<file path="config.mk">
export PLATFORM = ihp-sg13g2
export DESIGN_NAME = golden_nonce_collector
export DESIGN_NICKNAME = d
export VERILOG_FILES = /design/src/rtl/golden_nonce_collector.sv
export SDC_FILE = /design/constraint.sdc
export NUM_CORES = 1
export LEC_CHECK = 0
export ABC_CLOCK_PERIOD_IN_PS = 5000
export BUFFER_PORTS_ARGS = -buffer_cell sg13g2_buf_2
export CORE_MARGIN = 17
export CORE_UTILIZATION = 35
export CTS_BUF_LIST = sg13g2_buf_4 sg13g2_buf_8 sg13g2_buf_16
export CTS_CLUSTER_SIZE = 8
export DETAILED_ROUTE_END_ITERATION = 7
export PLACE_DENSITY = 0.56
export SYNTH_ARGS = -nofsm -noshare
export SYNTH_HDL_FRONTEND = slang
export SYNTH_HIERARCHICAL = 1
export SYNTH_SLANG_ARGS = --single-unit
</file>
<file path="constraint.sdc">
create_clock -name clk -period 5 [get_ports clk]
set_input_delay 1.5 -clock clk [delete_from_list [all_inputs] [get_ports clk]]
set_output_delay 1.5 -clock clk [all_outputs]
set_load 0.05 [all_outputs]
</file>
<file path="src/rtl/golden_nonce_collector.sv">
// Golden-nonce collector: per-core pending slots, round-robin arbiter and FWFT result FIFO.
// Optional simulation trace of pops and finish-on-done when NONCE_COLLECTOR_TRACE_EN is defined.

module golden_nonce_slot #(
    parameter int NONCE_W = 32
) (
    input  logic               clk,
    input  logic               reset,
    input  logic               capture,
    input  logic               clear,
    input  logic               grant,
    input  logic               hit,
    input  logic [NONCE_W-1:0] hit_nonce,
    output logic               vld,
    output logic [NONCE_W-1:0] nonce,
    output logic               drop
);
    // A hit on a slot that is granted this cycle refills it instead of dropping.
    always_ff @(posedge clk or posedge reset) begin
        if (reset) begin
            vld   <= 1'b0;
            nonce <= '0;
        end else if (clear) begin
            vld <= 1'b0;
        end else if (capture && hit && (!vld || grant)) begin
            vld   <= 1'b1;
            nonce <= hit_nonce;
        end else if (grant) begin
            vld <= 1'b0;
        end
    end

    assign drop = capture && hit && vld && !grant;
endmodule

module golden_nonce_collector #(
    parameter int CHANNELS    = 4,
    parameter int NONCE_W     = 32,
    parameter int FIFO_DEPTH  = 8,
    parameter int MAX_RESULTS = 1,
    localparam int CH_W       = (CHANNELS > 1) ? $clog2(CHANNELS) : 1
) (
    input  logic                        clk,
    input  logic                        reset,
    input  logic                        enable,
    input  logic [CHANNELS-1:0]         hit,
    input  logic [CHANNELS*NONCE_W-1:0] hit_nonce,
    output logic                        out_valid,
    input  logic                        out_ready,
    output logic [NONCE_W-1:0]          out_nonce,
    output logic [CH_W-1:0]             out_channel,
    output logic [15:0]                 result_count,
    output logic [15:0]                 drop_count,
    output logic                        done
);
    localparam int AW = $clog2(FIFO_DEPTH);

    typedef enum logic [1:0] {IDLE, RUN, DONE} state_t;
    typedef struct packed {
        logic [CH_W-1:0]    ch;
        logic [NONCE_W-1:0] nonce;
    } entry_t;

    state_t state, state_nx;
    logic                               run, leave_run;
    logic [CHANNELS-1:0]                slot_vld, slot_drop, grant;
    logic [CHANNELS-1:0][NONCE_W-1:0]   slot_nonce;
    logic [CH_W-1:0]                    rr_ptr, grant_idx;
    logic                               grant_any;
    entry_t                             mem [FIFO_DEPTH];
    entry_t                             wr_entry, head;
    logic [AW:0]                        wr_ptr, rd_ptr;
    logic                               empty, full, pop, can_accept;
    logic [15:0]                        rc_inc;

    assign run       = (state == RUN);
    assign leave_run = run && (state_nx != RUN);

    for (genvar g = 0; g < CHANNELS; g++) begin : g_slot
        golden_nonce_slot #(.NONCE_W(NONCE_W)) u_slot (
            .clk       (clk),
            .reset     (reset),
            .capture   (run),
            .clear     (leave_run),
            .grant     (grant[g]),
            .hit       (hit[g]),
            .hit_nonce (hit_nonce[g*NONCE_W +: NONCE_W]),
            .vld       (slot_vld[g]),
            .nonce     (slot_nonce[g]),
            .drop      (slot_drop[g])
        );
    end

    // Round-robin search starting at rr_ptr; stalls (no grant) while the FIFO cannot take a word.
    always_comb begin
        int idx;
        idx       = 0;
        grant     = '0;
        grant_any = 1'b0;
        grant_idx = '0;
        if (run && can_accept) begin
            for (int k = 0; k < CHANNELS; k++) begin
                idx = int'(rr_ptr) + k;
                if (idx >= CHANNELS) idx = idx - CHANNELS;
                if (!grant_any && slot_vld[idx]) begin
                    grant_any  = 1'b1;
                    grant_idx  = CH_W'(idx);
                    grant[idx] = 1'b1;
                end
            end
        end
    end

    assign empty      = (wr_ptr == rd_ptr);
    assign full       = (wr_ptr[AW] != rd_ptr[AW]) && (wr_ptr[AW-1:0] == rd_ptr[AW-1:0]);
    assign pop        = !empty && out_ready;
    assign can_accept = !full || pop;

    assign wr_entry.ch    = grant_idx;
    assign wr_entry.nonce = slot_nonce[grant_idx];
    assign head           = mem[rd_ptr[AW-1:0]];

    assign out_valid   = !empty;
    assign out_nonce   = empty ? '0 : head.nonce;
    assign out_channel = empty ? '0 : head.ch;
    assign done        = (state == DONE);

    assign rc_inc = (result_count == 16'hFFFF) ? result_count : result_count + 16'd1;

    always_comb begin
        state_nx = state;
        case (state)
            IDLE: if (enable) state_nx = RUN;
            RUN: begin
                if (!enable)
                    state_nx = IDLE;
                else if (pop && MAX_RESULTS != 0 && 32'(rc_inc) == MAX_RESULTS)
                    state_nx = DONE;
            end
            DONE: if (!enable) state_nx = IDLE;
            default: state_nx = IDLE;
        endcase
    end

    always_ff @(posedge clk or posedge reset) begin
        if (reset) begin
            state        <= IDLE;
            result_count <= '0;
            drop_count   <= '0;
            rr_ptr       <= '0;
            wr_ptr       <= '0;
            rd_ptr       <= '0;
        end else begin
            state <= state_nx;
            if (state == IDLE && enable) begin
                result_count <= '0;
                drop_count   <= '0;
            end else if (run) begin
                if (pop) result_count <= rc_inc;
                if (|slot_drop && drop_count != 16'hFFFF) drop_count <= drop_count + 16'd1;
            end
            if (grant_any)
                rr_ptr <= (32'(grant_idx) == CHANNELS - 1) ? '0 : grant_idx + 1'b1;
            if (grant_any) wr_ptr <= wr_ptr + 1'b1;
            if (pop)       rd_ptr <= rd_ptr + 1'b1;
        end
    end

    always_ff @(posedge clk) begin
        if (grant_any) mem[wr_ptr[AW-1:0]] <= wr_entry;
    end

`ifdef NONCE_COLLECTOR_TRACE_EN
    logic done_q;
    always @(posedge clk or posedge reset) begin
        if (reset) begin
            done_q <= 1'b0;
        end else begin
            done_q <= done;
            if (pop) $display("%h %h", out_channel, out_nonce);
            if (done && !done_q) $finish(0);
        end
    end
`else
    // Trace disabled: no system tasks in this build.
`endif
endmodule

</file>
Yosys cells after proc, flatten, opt, wreduce, memory -nomap -nowiden
Memories as Yosys holds them, arrays and structs flattened.
Cells that the tools add are included.
{"block": "totals", "ff_bits": 176, "ramBits": 272, "input_bits": 136, "out_inout_bits": 68, "elab_cells": 197, "n_memories": 1}
{"block": "classes", "n_addsub": 12, "magnitude_cmp": 13, "eq_ne": 10, "n_mux": 80, "n_bitwise": 4, "reduce_logical": 63}
{"memory": "mem", "words": 8, "word_bits": 34, "read_ports": 1, "rd_ports_with_merged_regs": 0, "write_ports": 1, "line": "70", "source": "entry_t mem [FIFO_DEPTH];"}
{"op": "2-to-1 mux 32 bit", "count": 10}
{"op": "greater-or-equal comparator 32 x 1 -> 1 bit, second input constant", "count": 4}
{"op": "less-than comparator 32 x 4 -> 1 bit, second input constant", "count": 4}
{"op": "2-to-1 mux 16 bit", "count": 7}
{"op": "binary-select mux 32 bit (select 2 bit)", "count": 1}
{"op": "2-to-1 mux 1 bit", "count": 34}
{"op": "adder 16 x 1 -> 16 bit, second input constant", "count": 2}
{"op": "2-to-1 mux 4 bit", "count": 8}
{"op": "logical AND 1 bit", "count": 30}
{"op": "2-to-1 mux 2 bit", "count": 11}
{"op": "== test 16 x 1 -> 1 bit, second input constant", "count": 1}
{"op": "== test 16 bit, second input constant", "count": 1}
{"op": "!= test 16 bit, second input constant", "count": 1}
{"op": "logical NOT 1 bit", "count": 13}
{"op": "OR 4 bit", "count": 3}
{"op": "AND reduction 2 bit", "count": 6}
{"op": "nonzero test 3 bit", "count": 4}
{"op": "subtractor 3 x 3 -> 4 bit, second input constant", "count": 3}
{"op": "greater-or-equal comparator 3 bit, second input constant", "count": 3}
{"op": "adder 4 x 1 -> 4 bit, second input constant", "count": 2}
{"op": "binary-select mux 1 bit (select 2 bit)", "count": 4}
{"op": "demux 1 bit (select 2 bit)", "count": 4}
{"op": "adder 2 x 2 -> 3 bit, second input constant", "count": 2}
{"op": "case mux 2 bit (3 select lines)", "count": 1}
{"op": "other kinds (16)", "count": 23}

Depth between registers and ports, before layout
Gate-level depths: netlist of the first run.
{"block": "depth", "ltp_word": 30, "ltp_mapped": 19, "ltp_nobuf": 13}

Cells and area by module
Netlist of the first run, hierarchy kept.
{"module": "golden_nonce_collector", "instances": 1, "cells_each": 1981, "area_each_um2": 34329.6}
{"module": "golden_nonce_slot", "instances": 4, "cells_each": 75, "area_each_um2": 2335.1}

Worst setup path after synthesis of the first run
OpenSTA, ideal clock, no wires.
{"block": "synth_path", "path_type": "input-to-reg", "start": "input port out_ready", "end": "register drop_count[13]", "setup_time_ns": 0.122, "arrival_time_ns": 3.112, "slack_ns": 1.766, "path_stages": 16, "cell_sequence": "nor2b_1 -> buf_1 -> a221oi_1 -> buf_4 -> and2_2 -> buf_8 -> buf_16 -> buf_8 -> nand2b_1 -> nor2_1 -> nor4_1 -> nor2_1 -> nand2_2 -> nor3_1 -> and3_1 -> mux2_1"}
{"block": "synth_via", "elab_chain_len": 10, "word_cells_on_any_way": 16, "classes_between": "1 x mux; 15 x reduce/logical"}
{"element": "from (decl)", "line": "49", "source": "input logic out_ready,"}
{"element": "logical AND 1 bit", "line": "116", "source": "assign pop = !empty && out_ready;"}
{"element": "logical OR 1 bit", "line": "117", "source": "assign can_accept = !full || pop;"}
{"element": "logical AND 1 bit", "line": "101", "source": "if (run && can_accept) begin"}
{"element": "2-to-1 mux 4 bit", "line": "101"}
{"element": "via grant[3]", "line": "66", "source": "logic [CHANNELS-1:0] slot_vld, slot_drop, grant;"}
{"element": "logical NOT 1 bit", "line": "33", "source": "assign drop = capture && hit && vld && !grant;"}
{"element": "logical AND 1 bit", "line": "33"}
{"element": "via slot_drop[3]", "line": "66"}
{"element": "OR reduction 4 bit", "line": "160", "source": "if (|slot_drop && drop_count != 16'hFFFF) drop_count <= drop_count + 16'd1;"}
{"element": "logical AND 1 bit", "line": "160"}
{"element": "nonzero test 2 bit (no line)"}
{"element": "AND reduction 2 bit (no line)"}
{"element": "to (signal assigned)", "line": "160"}
{"element": "to (decl)", "line": "53", "source": "output logic [15:0] drop_count,"}
The timed path passes the listed nets, and every way through them passes these cells.
A chain may end at the register's enable or synchronous reset.

Final worst setup path of the first run
{"block": "layout_path", "start": "register rd_ptr[0]", "end": "output port out_nonce[23]"}
{"block": "layout_via", "elab_chain_len": 2, "word_cells_on_any_way": 3, "classes_between": "1 x eq/ne; 1 x mux; 1 x memory"}
{"element": "from (decl)", "line": "72", "source": "logic [AW:0] wr_ptr, rd_ptr;"}
{"element": "from (signal assigned)", "line": "165", "source": "if (pop) rd_ptr <= rd_ptr + 1'b1;"}
{"element": "memory read (8 x 34 bit) / == test 4 bit (equally long branches)"}
{"element": "2-to-1 mux 32 bit (*)", "line": "124", "source": "assign out_nonce = empty ? '0 : head.nonce;"}
{"element": "to (decl)", "line": "50", "source": "output logic [NONCE_W-1:0] out_nonce,"}
Every way passes the cells marked *; elsewhere a longest branch is shown, timed or not.

==> PnR_summary.wiki, run 1 <==
{| class="wikitable"
! Metric !! Value
|-
| Synthesis-to-layout area growth || 11.3%
|-
| Average size of a mapped cell || 19.1 µm²
|-
| Cell with the largest stage delay on the worst path || buf_1
|-
| Post-route insts no fill || 2827
|-
| Pleak || 4920 nW
|-
| Number of post-CTS setup repair buffers || 0
|-
| Final antenna-violating net count || 0
|-
| Post-Syn Instances || 2281
|-
| Clock latency on the worst-skew pair || 300 ps
|-
| Clock tree root buffer cell || buf_16
|-
| Pin count of the biggest net entering global routing || 9
|-
| Startpoint types || flip-flop
|-
| Arrival time at the worst endpoint || 2540 ps
|-
| Highest Clock Rate || 248 MHz
|-
| Die Y-Extent || 387 µm
|-
| Global-route wire length before repair || 134000 µm
|-
| Data required time of the critical path || 3500 ps
|-
| Largest vdd supply drop || 4220 µV
|-
| Starting utilization of the core area || 35.6%
|-
| End point of the worst hold path || mem[6][33]$_DFFE_PP_
|-
| TritonCTS buffer count || 65
|-
| Final Net Count || 2965
|-
| Setup Total Neg Slack || 0 ps
|-
| Peak fanout along the critical path || 8
|-
| Result of the run || completed
|-
| Count of cell types in the netlist || 39
|-
| Flip-flop and latch count after synthesis || 448
|-
| Portion of the post-synthesis area used by sequential elements || 50.3%
|-
| Worst Tran Pin Value || 883 ps
|-
| All-Layer GR Usage || 7.56%
|-
| Number of vias after detailed routing || 17200
|-
| Clock sinks || 448
|-
| DRC || 0
|-
| Tap cell instance count || 0
|-
| Total Power Consumption || 0.0161 W
|-
| Clock edge transition at the registers on the reported setup and hold paths || 20 ps
|-
| Quantity of I/O buffers inserted on ports || 203
|-
| Pins over their fanout limit || 0
|-
| Die X-Extent || 387 µm
|-
| Slowest Stage Delay on Critical Path || 380 ps
|-
| Row Count || 92
|-
| Unrepaired setup endpoints after global routing || false
|-
| Biggest area contributors in the synthesized netlist || dfrbpq_1, a21oi_2, a22oi_1
|-
| Length of routed Metal4 wiring || 1100 µm
|-
| Antenna violations before repair || 0
|-
| Post-Synthesis Cell Area || 43700 µm²
|-
| Placer Congestion || 0.522
|-
| Detailed-routed wire length on Metal3 || 43800 µm
|-
| Biggest area consumer among synthesized cells || dfrbpq_1
|-
| Dominant delay contributor by cell family on the critical path || buffers and inverters
|-
| Number of violations of the max-capacitance limit || 0
|-
| Min Tclk post-route || 4040 ps
|-
| Hold depth || 2
|-
| Clock tree from TritonCTS || built
|-
| Share of layout cells above drive strength 1 || 17.5%
|-
| Max-slew violation count || 0
|-
| Number of hold violations in the final report || 0
|-
| Combined buffer and inverter count along the critical path || 5
|-
| Reg2Reg Depth || 10
|-
| Path class of the lowest-slack min-delay path || flip-flop to flip-flop
|-
| Number of instances resized during post-cts repair || 0
|-
| DRC violation total after the first TritonRoute iteration || 724
|-
| H-tree levels || 3
|-
| Setup crit end kind || primary output
|-
| Number of antenna repair diodes || 0
|-
| Vias in the first global route || 18500
|-
| Most used cells in the layout excluding fill and tap cells || dfrbpq_1, inv_1, tiehi
|-
| Final routed wire length divided by cell count || 31.3 µm
|-
| Reg-to-reg critical path startpoint || rd_ptr[0]$_DFFE_PP0P_
|-
| Half-perimeter wire length of the detailed placement result || 68800 µm
|-
| I/O pin cnt || 204
|-
| YS warnings || 7
|-
| Total Die Area || 150000 µm²
|-
| Vias per inst || 6.10
|-
| Worst-case clock buffer depth || 3
|-
| Hold-fix buffer count after cts || 0
|-
| Top routing layer used || Metal5
|-
| Total wire length after detailed routing || 88600 µm
|-
| Final global-route overflow total || 0
|-
| Finish-stage setup viols || 0
|-
| Most common library cell in the layout ignoring fill and taps || dfrbpq_1
|-
| Top FF cell, synth || dfrbpq_1
|-
| Capturing point of the worst reg2reg path || g_slot[3].u_slot/nonce[29]$_DFFE_PP0P_
|-
| Placeable core region || 123000 µm²
|-
| Worst slew margin relative to its limit || 64.8%
|-
| Worst setup slack for register-to-register paths || 1440 ps
|-
| Routed Metal2 length || 43700 µm
|-
| Portion of the clock cycle consumed by the worst path in the final layout || 80.8%
|-
| Number of instances in the placed design || 2762
|-
| Start-to-end type of the worst setup path || flip-flop to primary output
|-
| Max Clock Skew || 10.1 ps
|-
| Cell mode on critical path || buf_1
|-
| Worst-path cell chain || buf_2, buf_1, buf_1, buf_1, mux4_1, nor2_1, a21oi_1, nor2_1, buf_2
|-
| Power per cell area || 331 nW/µm²
|-
| DRT Pass-1 Iters || 5
|-
| Fraction of post-synthesis cell area in the top cell type by area || 50.3%
|-
| Launch point of the worst hold path || mem[6][33]$_DFFE_PP_
|}
-- tightest hold or removal path, delay by kind of cell (launching register included) --
family	cells	cell delay [ps]
flops	1	170
simple gates	1	40
compound gates	1	40
-- final cells by class --
| class | count | area (µm²) |
|---|---|---|
| multi-input combinational | 1250 | 16200 |
| sequential | 448 | 21900 |
| clock buffer | 65 | 2950 |
| tie | 272 | 1970 |
| fill | 7551 | 74100 |
| inverter | 314 | 1710 |
| timing repair buffer | 478 | 3850 |
-- cell usage after synthesis, types with 6 or more instances --
library cell  number
and4_1             6
buf_2            118
o21ai_1           63
and2_1             7
dfrbpq_1         448
buf_8             33
a21oi_2          201
nor2b_1            9
nor3_1            15
nand3_1          121
nor3_2             7
buf_1             56
nand2_2            7
nand2_1           41
mux2_1           139
nand4_1            8
nand2b_1          45
nor2_1            96
inv_1            312
xnor2_1            6
a22oi_1          257
nor4_1            11
buf_16            23
buf_4             38
a21oi_1          115
mux4_1            68
-- state kept, by name, indices dropped and copies added, names as in the netlist --
| name | cells |
|---|---|
| g_slot.u_slot/vld | 4 |
| rr_ptr | 2 |
| mem | 272 |
| drop_count | 16 |
| g_slot.u_slot/nonce | 128 |
| wr_ptr | 4 |
| result_count | 16 |
| state | 2 |
| rd_ptr | 4 |
-- how the worst max path moves through the flow --
stage / from / to / cells past startpoint
5_1_grt: rd_ptr[0]$_DFFE_PP0P_ / out_nonce[24] / 9
4_1_cts: rd_ptr[0]$_DFFE_PP0P_ / out_nonce[23] / 9
2_1_floorplan: out_ready / drop_count[13]$_DFFE_PP0P_ / 16
3_3_place_gp: out_ready / mem[2][4]$_DFFE_PP_ / 12
6_report: rd_ptr[0]$_DFFE_PP0P_ / out_nonce[23] / 9
3_5_place_dp: out_ready / mem[4][5]$_DFFE_PP_ / 12
-- per-stage QoR --
step	cell area, µm²	hold slack, ps	setup slack, ps	utilization [%]
after floorplan	45600	262	1770	-
after global placement	45700	271	1110	37.2
after detailed placement	45700	276	982	37.2
after CTS	48600	283	875	39.6
after global routing	48600	299	728	39.6
final	48600	282	962	39.6
-- per-layer routing --
layer / GRT usage [%] / vias to the layer above
Metal1: - / 9123
Metal2: 16.9 / 7919
Metal3: 13.6 / 192
Metal4: 0.0333 / 5
Metal5: 0 / -
-- power by group --
part	switching [W]	total (W)	internal (W)
logic	0.00358	0.00576	0.00218
clock network	0.00105	0.00295	0.00189
registers	0.000479	0.00740	0.00692
total	0.00511	0.0161	0.0110
-- kinds of logic (layout without fill, tap and decap cells) --
family	count (synthesis)	after routing	synth area share, %
AOI/OAI and AO/OA	640	640	16.9
and+or+nand+nor	392	392	8.03
xor gates and xnor gates	11	11	0.366
other	1	272	0.0166
buffers and inverters	582	857	12.7
muxes	207	207	11.7
DFF	448	448	50.3
Power figures use the tool's default switching activity.
==> run 2, diff against run 1 <==
ABC_AREA = 1   (was default)
ABC_CLOCK_PERIOD_IN_PS = 3800   (was 5000)
PLACE_DENSITY = 0.57   (was 0.56)
clock period = 3.8 ns   (was 5 ns; I/O delays follow)
==> run 2 against run 1 <==
Die area decreased by 6.2%. Sequential share of layout area increased by 1.5 points. Largest cell class unchanged. First-iteration DRC count increased by 24%. Hold slack improved by 1.1 ps. Highest routed layer unchanged.
==> PnR_summary.wiki, run 2 <==
{| class="wikitable"
! Metric !! Value
|-
| Worst slew margin relative to its limit || 74.1% (+9.3 points)
|-
| Combined area of the multi-input logic cells || 15600 µm² (-3.6%)
|-
| Final global-route overflow total || 0 (unchanged)
|-
| Reg2Reg Depth || 17 (+7)
|-
| Average size of a mapped cell || 15.9 µm² (-17%)
|-
| Area of placed instances || 44000 µm² (-3.5%)
|-
| Sequential share of power || 46.2% (+0.3 points)
|-
| Final routed wire length divided by cell count || 28.6 µm (-8.7%)
|-
| Most used cells in the layout excluding fill and tap cells || nand2_1, dfrbpq_1, o21ai_1
|-
| Result of the run || completed
|-
| Sequential cell area || 21900 µm² (unchanged)
|-
| Fraction of post-synthesis cell area in the top cell type by area || 53.9% (+3.7 points)
|-
| Int Pwr || 0.0138 W (+26%)
|-
| Min Tclk post-route || 3370 ps
|-
| Count of cell types in the netlist || 35 (-10%)
|-
| Portion of the clock cycle consumed by the worst path in the final layout || 88.7%
|-
| TritonCTS buffer count || 65 (unchanged)
|-
| Worst Tran Pin Value || 650 ps (-232 ps)
|-
| Most common library cell in the layout ignoring fill and taps || nand2_1
|-
| Data required time of the critical path || 2660 ps (-840 ps)
|-
| Source of the critical timing path || rd_ptr[0]$_DFFE_PP0P_
|-
| Post-route insts no fill || 3139 (+11%)
|-
| Placeable core region || 114000 µm² (-6.7%)
|-
| FILL cells || 7125 (-5.6%)
|-
| Biggest area consumer among synthesized cells || dfrbpq_1
|-
| YS warnings || 7 (unchanged)
|-
| Vias in the first global route || 19500 (+5.8%)
|-
| Starting utilization of the core area || 35.5% (-0.054 points)
|-
| Biggest area contributors in the synthesized netlist || dfrbpq_1, nand2_1, o21ai_1
|-
| Worst-case clock buffer depth || 3 (unchanged)
|-
| Combined buffer and inverter count along the critical path || 5 (unchanged)
|-
| Number of post-CTS setup repair buffers || 0 (unchanged)
|-
| Total Die Area || 141000 µm² (-6.2%)
|-
| Tap cell instance count || 0 (unchanged)
|-
| Number of violations of the max-capacitance limit || 0 (unchanged)
|-
| Global-route wire length before repair || 136000 µm (+1.8%)
|-
| Setup crit end kind || primary output
|-
| Die Y-Extent || 375 µm (-3.2%)
|-
| Fraction of power consumed by combinational cells || 35.4% (-0.4 points)
|-
| Placer Congestion || 0.559 (+7.1%)
|-
| Start-to-end type of the worst setup path || flip-flop to primary output
|-
| Startpoint types || flip-flop
|-
| Cell with the largest stage delay on the worst path || dfrbpq_1
|-
| Row Count || 89 (-3.3%)
|-
| Path class of the lowest-slack min-delay path || flip-flop to flip-flop
|-
| All-Layer GR Usage || 8.14% (+0.57 points)
|-
| Cell mode on critical path || buf_1
|-
| Switching part of the total || 34.7% (+3.0 points)
|-
| Setup Total Neg Slack || 0 ps (unchanged)
|-
| List of most frequent post-synthesis cells || nand2_1, dfrbpq_1, o21ai_1
|-
| Worst-path cell chain || nand2_1, inv_1, buf_1, buf_1, buf_1, a21o_1, a21oi_1, a221oi_1, buf_2
|-
| Final non-filler cell area || 47000 µm² (-3.3%)
|-
| H-tree levels || 3 (unchanged)
|-
| Number of instances resized during post-cts repair || 0 (unchanged)
|-
| Clock sinks || 448 (unchanged)
|-
| Post-Synthesis Cell Area || 40700 µm² (-6.8%)
|-
| Finish-stage setup viols || 0 (unchanged)
|-
| Arrival time at the worst endpoint || 2230 ps (-310 ps)
|-
| Capturing point of the worst reg2reg path || g_slot[3].u_slot/nonce[5]$_DFFE_PP0P_
|-
| Flip-flop and latch count after synthesis || 448 (unchanged)
|-
| Dominant delay contributor by cell family on the critical path || buffers and inverters
|-
| Final Net Count || 3277 (+11%)
|-
| Clock tree root buffer cell || buf_16
|-
| Number of flip-flops in the largest register || 272 (unchanged)
|-
| Synthesis-to-layout area growth || 15.5%
|-
| Hold depth || 2 (unchanged)
|-
| Most common cell in the synthesized netlist || nand2_1
|-
| Pin count of the biggest net entering global routing || 9 (unchanged)
|-
| Clock edge transition at the registers on the reported setup and hold paths || 20 ps (about the same)
|-
| Reg-to-reg critical path startpoint || result_count[2]$_DFFE_PP0P_
|-
| Switching power of the nets || 0.00734 W (+44%)
|-
| Peak fanout along the critical path || 8 (unchanged)
|-
| Half-perimeter wire length of the detailed placement result || 70400 µm (+2.3%)
|-
| Pins over their fanout limit || 0 (unchanged)
|-
| Antenna violations before repair || 0 (unchanged)
|-
| Largest vdd supply drop || 12100 µV (+190%)
|-
| DRT Pass-1 Iters || 5 (unchanged)
|-
| Pleak || 4450 nW (-9.5%)
|-
| Post-Syn Instances || 2553 (+12%)
|-
| Portion of the post-synthesis area used by sequential elements || 53.9% (+3.7 points)
|-
| Highest Clock Rate || 297 MHz
|-
| Clock latency on the worst-skew pair || 290 ps (about the same)
|-
| Die X-Extent || 375 µm (-3.2%)
|-
| Worst setup slack for register-to-register paths || 630 ps (-810 ps)
|-
| Number of antenna repair diodes || 0 (unchanged)
|-
| Final antenna-violating net count || 0 (unchanged)
|-
| Hold-fix buffer count after cts || 0 (unchanged)
|-
| Clock tree from TritonCTS || built
|-
| Top FF cell, synth || dfrbpq_1
|-
| Number of vias after detailed routing || 18600 (+7.8%)
|-
| Power per cell area || 450 nW/µm² (+36%)
|-
| Share of layout cells above drive strength 1 || 10.7% (-6.9 points)
|-
| Vias per inst || 5.92 (-2.9%)
|-
| Total wire length after detailed routing || 89900 µm (+1.4%)
|-
| Launch point of the worst hold path || g_slot[2].u_slot/nonce[9]$_DFFE_PP0P_
|-
| DRC || 0 (unchanged)
|-
| Quantity of I/O buffers inserted on ports || 203 (unchanged)
|-
| Max-slew violation count || 0 (unchanged)
|-
| End point of the worst hold path || g_slot[2].u_slot/nonce[9]$_DFFE_PP0P_
|-
| Part of the power in the clock network || 18.3% (about the same)
|-
| Slowest Stage Delay on Critical Path || 280 ps (-100 ps)
|-
| Unrepaired setup endpoints after global routing || false
|-
| Max Clock Skew || 7.60 ps (-2.45 ps)
|-
| I/O pin cnt || 204 (unchanged)
|-
| Number of instances in the placed design || 3074 (+11%)
|-
| DRC violation total after the first TritonRoute iteration || 900 (+24%)
|-
| Number of hold violations in the final report || 0 (unchanged)
|}
[run 2: cell count changes after synthesis, moves of 64 or more]
cell	before	now
mux4_1	68	0
inv_1	312	96
o21ai_1	63	294
nand2_1	41	689
buf_1	56	120
buf_2	118	34
a22oi_1	257	7
nand3_1	121	262
mux2_1	139	38
a21oi_2	201	5
[run 2: worst max path at each step]
stage                                             end  slack, ps  cells past startpoint
6_report                                out_nonce[31]        430                      9
3_3_place_gp   g_slot[3].u_slot/nonce[12]$_DFFE_PP0P_        600                     16
2_1_floorplan                           out_nonce[10]       1150                      8
5_1_grt                                 out_nonce[31]        200                      9
4_1_cts                                 out_nonce[31]        350                      9
3_5_place_dp    g_slot[3].u_slot/nonce[5]$_DFFE_PP0P_        580                     16
[run 2: power groups by stage]
stage / clock, W / sequential [W] / combinational [W]
3_3_place_gp: 0 / 0.00979 / 0.00744
6_report: 0.00388 / 0.00978 / 0.00749
4_1_cts: 0.00391 / 0.00979 / 0.00761
5_1_grt: 0.00408 / 0.00992 / 0.00844
3_5_place_dp: 0 / 0.00983 / 0.00757
2_1_floorplan: 0 / 0.00966 / 0.00575
[run 2: layout make-up]
cell class,count,area share [%]
Inverter,105,1.27
Multi-Input combinational cell,1762,33.1
Clock buffer,65,6.27
Tie cell,272,4.20
Sequential cell,448,46.7
Timing Repair Buffer,487,8.40
[run 2: through the flow]
stage | worst slack [ps] | total power [W] | utilization (%) | hold slack (ps)
after CTS | 353 | 0.0213 | 41.0 | 286
after detailed placement | 578 | 0.0174 | 38.5 | 278
after floorplan | 1150 | 0.0154 | - | 264
after global placement | 596 | 0.0172 | 38.5 | 276
after global routing | 201 | 0.0224 | 41.0 | 294
final | 430 | 0.0212 | 41.0 | 283
[run 2: cell families (layout without fill, tap and decap cells)]
kind of cell | after synthesis | count (layout) | share of synthesized area [%]
simple gates | 1242 | 1242 | 24.6
compound gates | 464 | 464 | 11.3
flops | 448 | 448 | 53.9
buf+inv | 342 | 657 | 7.78
mux | 38 | 38 | 1.69
xor+xnor | 18 | 18 | 0.642
other cells | 1 | 272 | 0.0178
[run 2: worst reg2reg max path, stage by stage (launching register included)]
cell and delay, ps:
dfrbpq_1 230, nand3_1 160, nor2_2 130, nand4_1 250, nor3_2 190, nand4_1 270, nor3_2 180, nand3_1 100
buf_1 170, nand2_1 90, nand2b_1 90, a21oi_1 260, buf_1 200, a21oi_2 190, buf_1 200, buf_1 190
nand3_1 110, nand2_1 60
[run 2: per-layer routing]
layer   part of all wire (%)  vias up  wire (µm)  global-route usage [%]
Metal1                     -     9728          -                       -
Metal2                    49     8538      43700                    18.1
Metal3                    49      311      44200                    14.7
Metal4                   2.2        2       1980                  0.0802
Metal5                0.0045        -          4                       0
==> run 3, diff against run 2 <==
CORE_UTILIZATION = 40   (was 35)
PLACE_DENSITY = 0.63   (was 0.57)
==> run 3 against run 2 <==
Hold slack improved by 0.80 ps. Non-clock buffer count is 5 lower. Wire length decreased by 2.4%. Sequential cell count is the same. Critical endpoint is now out_nonce[23].
==> PnR_summary.wiki, run 3 (same netlist as run 2, synthesis figures left out) <==
{| class="wikitable"
! Metric !! Value
|-
| Global-route wire length before repair || 134000 µm (-2.0%)
|-
| Highest Clock Rate || 293 MHz (-1.2%)
|-
| Pin count of the biggest net entering global routing || 9 (unchanged)
|-
| Total wire length after detailed routing || 87700 µm (-2.4%)
|-
| Worst Tran Pin Value || 700 ps (+50.1 ps)
|-
| Clock edge transition at the registers on the reported setup and hold paths || 20 ps (about the same)
|-
| Tap cell instance count || 0 (unchanged)
|-
| Reg2Reg Depth || 18 (+1)
|-
| DRC || 0 (unchanged)
|-
| Worst-path cell chain || buf_1, buf_1, buf_1, buf_1, buf_1, mux2_1, a221oi_1, a221oi_1, buf_2
|-
| Crit path depth || 9 (unchanged)
|-
| Placeable core region || 99800 µm² (-13%)
|-
| Die Y-Extent || 353 µm (-5.9%)
|-
| Worst setup slack for register-to-register paths || 670 ps (+40 ps)
|-
| Number of antenna repair diodes || 0 (unchanged)
|-
| Number of violations of the max-capacitance limit || 0 (unchanged)
|-
| Portion of the clock cycle consumed by the worst path in the final layout || 89.8% (+1.1 points)
|-
| All-Layer GR Usage || 8.97% (+0.83 points)
|-
| Final Net Count || 3272 (-0.15%)
|-
| Share of layout cells above drive strength 1 || 10.6% (-0.079 points)
|-
| Source of the critical timing path || rd_ptr[0]$_DFFE_PP0P_
|-
| Capturing point of the worst reg2reg path || g_slot[0].u_slot/nonce[31]$_DFFE_PP0P_
|-
| Int Pwr || 0.0138 W (about the same)
|-
| TritonCTS buffer count || 65 (unchanged)
|-
| Pleak || 3550 nW (-20%)
|-
| Switching power of the nets || 0.00729 W (-0.69%)
|-
| Hold Worst Slack || 284 ps (+0.796 ps)
|-
| Length of routed Metal4 wiring || 1710 µm (-14%)
|-
| Clock latency on the worst-skew pair || 290 ps (about the same)
|-
| DRT Pass-1 Iters || 5 (unchanged)
|-
| Slowest Stage Delay on Critical Path || 260 ps (-20 ps)
|-
| Unrepaired setup endpoints after global routing || false
|-
| Quantity of I/O buffers inserted on ports || 203 (unchanged)
|-
| Clock tree from TritonCTS || built
|-
| Arrival time at the worst endpoint || 2270 ps (+40 ps)
|-
| Largest vdd supply drop || 17500 µV (+45%)
|-
| Number of instances resized during post-cts repair || 0 (unchanged)
|-
| Final antenna-violating net count || 0 (unchanged)
|-
| Final routed wire length divided by cell count || 28.0 µm (-2.3%)
|-
| Number of flip-flops in the largest register || 272 (unchanged)
|-
| Reg-to-reg critical path startpoint || result_count[2]$_DFFE_PP0P_
|-
| Combined buffer and inverter count along the critical path || 6 (+1)
|-
| Number of vias after detailed routing || 18500 (-0.36%)
|-
| Part of the power in the clock network || 18.2% (about the same)
|-
| Worst slew margin relative to its limit || 72.1% (-2.0 points)
|-
| Vias in the first global route || 19500 (-0.41%)
|-
| Synthesis-to-layout area growth || 15.4% (about the same)
|-
| Starting utilization of the core area || 40.8% (+5.2 points)
|-
| Fraction of power consumed by combinational cells || 35.3% (about the same)
|-
| Half-perimeter wire length of the detailed placement result || 69600 µm (-1.1%)
|-
| Most used cells in the layout excluding fill and tap cells || nand2_1, dfrbpq_1, o21ai_1
|-
| Antenna violations before repair || 0 (unchanged)
|-
| Placer Congestion || 0.563 (+0.68%)
|-
| Clock tree root buffer cell || buf_16
|-
| Routed Metal2 length || 40000 µm (-8.5%)
|-
| Setup crit end kind || primary output
|-
| FILL cells || 5903 (-17%)
|-
| Max-slew violation count || 0 (unchanged)
|-
| Min Tclk post-route || 3410 ps (+42.5 ps)
|-
| Result of the run || completed
|-
| Vias per inst || 5.91 (-0.20%)
|-
| Start-to-end type of the worst setup path || flip-flop to primary output
|-
| Most common library cell in the layout ignoring fill and taps || nand2_1
|-
| Startpoint types || flip-flop
|-
| Cell mode on critical path || buf_1
|-
| Hold-fix buffer count after cts || 0 (unchanged)
|-
| Dominant delay contributor by cell family on the critical path || buffers and inverters
|-
| Final global-route overflow total || 0 (unchanged)
|-
| DRC violation total after the first TritonRoute iteration || 937 (+4.1%)
|-
| Finish-stage setup viols || 0 (unchanged)
|-
| Critical Path End || out_nonce[23]
|-
| Worst-case clock buffer depth || 3 (unchanged)
|-
| Die X-Extent || 353 µm (-5.9%)
|-
| Cell with the largest stage delay on the worst path || dfrbpq_1
|-
| Number of hold violations in the final report || 0 (unchanged)
|-
| Peak fanout along the critical path || 8 (unchanged)
|-
| Data required time of the critical path || 2660 ps (about the same)
|-
| Sequential share of power || 46.5% (+0.3 points)
|-
| Total Die Area || 125000 µm² (-11%)
|-
| Row Count || 83 (-6.7%)
|-
| H-tree levels || 3 (unchanged)
|-
| Pins over their fanout limit || 0 (unchanged)
|-
| Clock sinks || 448 (unchanged)
|-
| Setup Total Neg Slack || 0 ps (unchanged)
|-
| Switching part of the total || 34.5% (-0.14 points)
|-
| Power per cell area || 449 nW/µm² (-0.25%)
|-
| Max Clock Skew || 5.84 ps (-1.76 ps)
|-
| Detailed-routed wire length on Metal3 || 45900 µm (+3.9%)
|-
| Number of post-CTS setup repair buffers || 0 (unchanged)
|-
| I/O pin cnt || 204 (unchanged)
|-
| Path class of the lowest-slack min-delay path || flip-flop to flip-flop
|}
[run 3: area by class of cell]
cell class                      count  area, µm²  area share [%]
Tie cell                          272       1970            4.20
Clock buffer                       65       2950            6.28
Multi-Input combinational cell   1762      15600            33.2
Sequential cell                   448      21900            46.7
Timing Repair Buffer              482       3930            8.37
Inverter                          105        599            1.27
[run 3: per-layer routing]
layer	vias up	GRT usage [%]	part of all wire, %
Metal1	9718	-	-
Metal4	11	0.00337	2.0
Metal2	8446	18.6	46
Metal3	337	17.3	52
Metal5	-	0	0.12
[run 3: worst min-delay path by stage]
stage               cells past startpoint  slack (ps)                                endpoint                              startpoint
detailed placement                      2         280                    mem[2][17]$_DFFE_PP_                    mem[2][17]$_DFFE_PP_
CTS                                     2         290  g_slot[3].u_slot/nonce[18]$_DFFE_PP0P_  g_slot[3].u_slot/nonce[18]$_DFFE_PP0P_
finish                                  2         280  g_slot[2].u_slot/nonce[21]$_DFFE_PP0P_  g_slot[2].u_slot/nonce[21]$_DFFE_PP0P_
floorplan                               1         260                   wr_ptr[3]$_DFFE_PP0P_                   wr_ptr[3]$_DFFE_PP0P_
global placement                        2         270                    mem[3][30]$_DFFE_PP_                    mem[3][30]$_DFFE_PP_
global route                            2         300                    mem[4][33]$_DFFE_PP_                    mem[4][33]$_DFFE_PP_
[run 3: power by group through the flow]
stage | clock, W | sequential [W] | combinational (W)
floorplan | 0 | 0.00966 | 0.00575
global placement | 0 | 0.00981 | 0.00734
detailed placement | 0 | 0.00986 | 0.00749
CTS | 0.00388 | 0.00982 | 0.00753
global route | 0.00404 | 0.00996 | 0.00834
finish | 0.00384 | 0.00981 | 0.00744
[run 3: worst min-delay path, stage by stage (launching register included)]
cell and delay (ps):
dfrbpq_1 170, nand2_1 40, nand2_1 40
[run 3: per-stage QoR]
stage	cells	util, %	area, µm²	total power (W)	setup WS [ps]
4_1_cts	3134	47.1	47000	0.0212	333
3_5_place_dp	3069	44.1	44000	0.0173	648
5_1_grt	3134	47.1	47000	0.0223	185
2_1_floorplan	2824	-	42700	0.0154	1150
3_3_place_gp	3069	44.1	44000	0.0172	690
6_report	3134	47.1	47000	0.0211	388
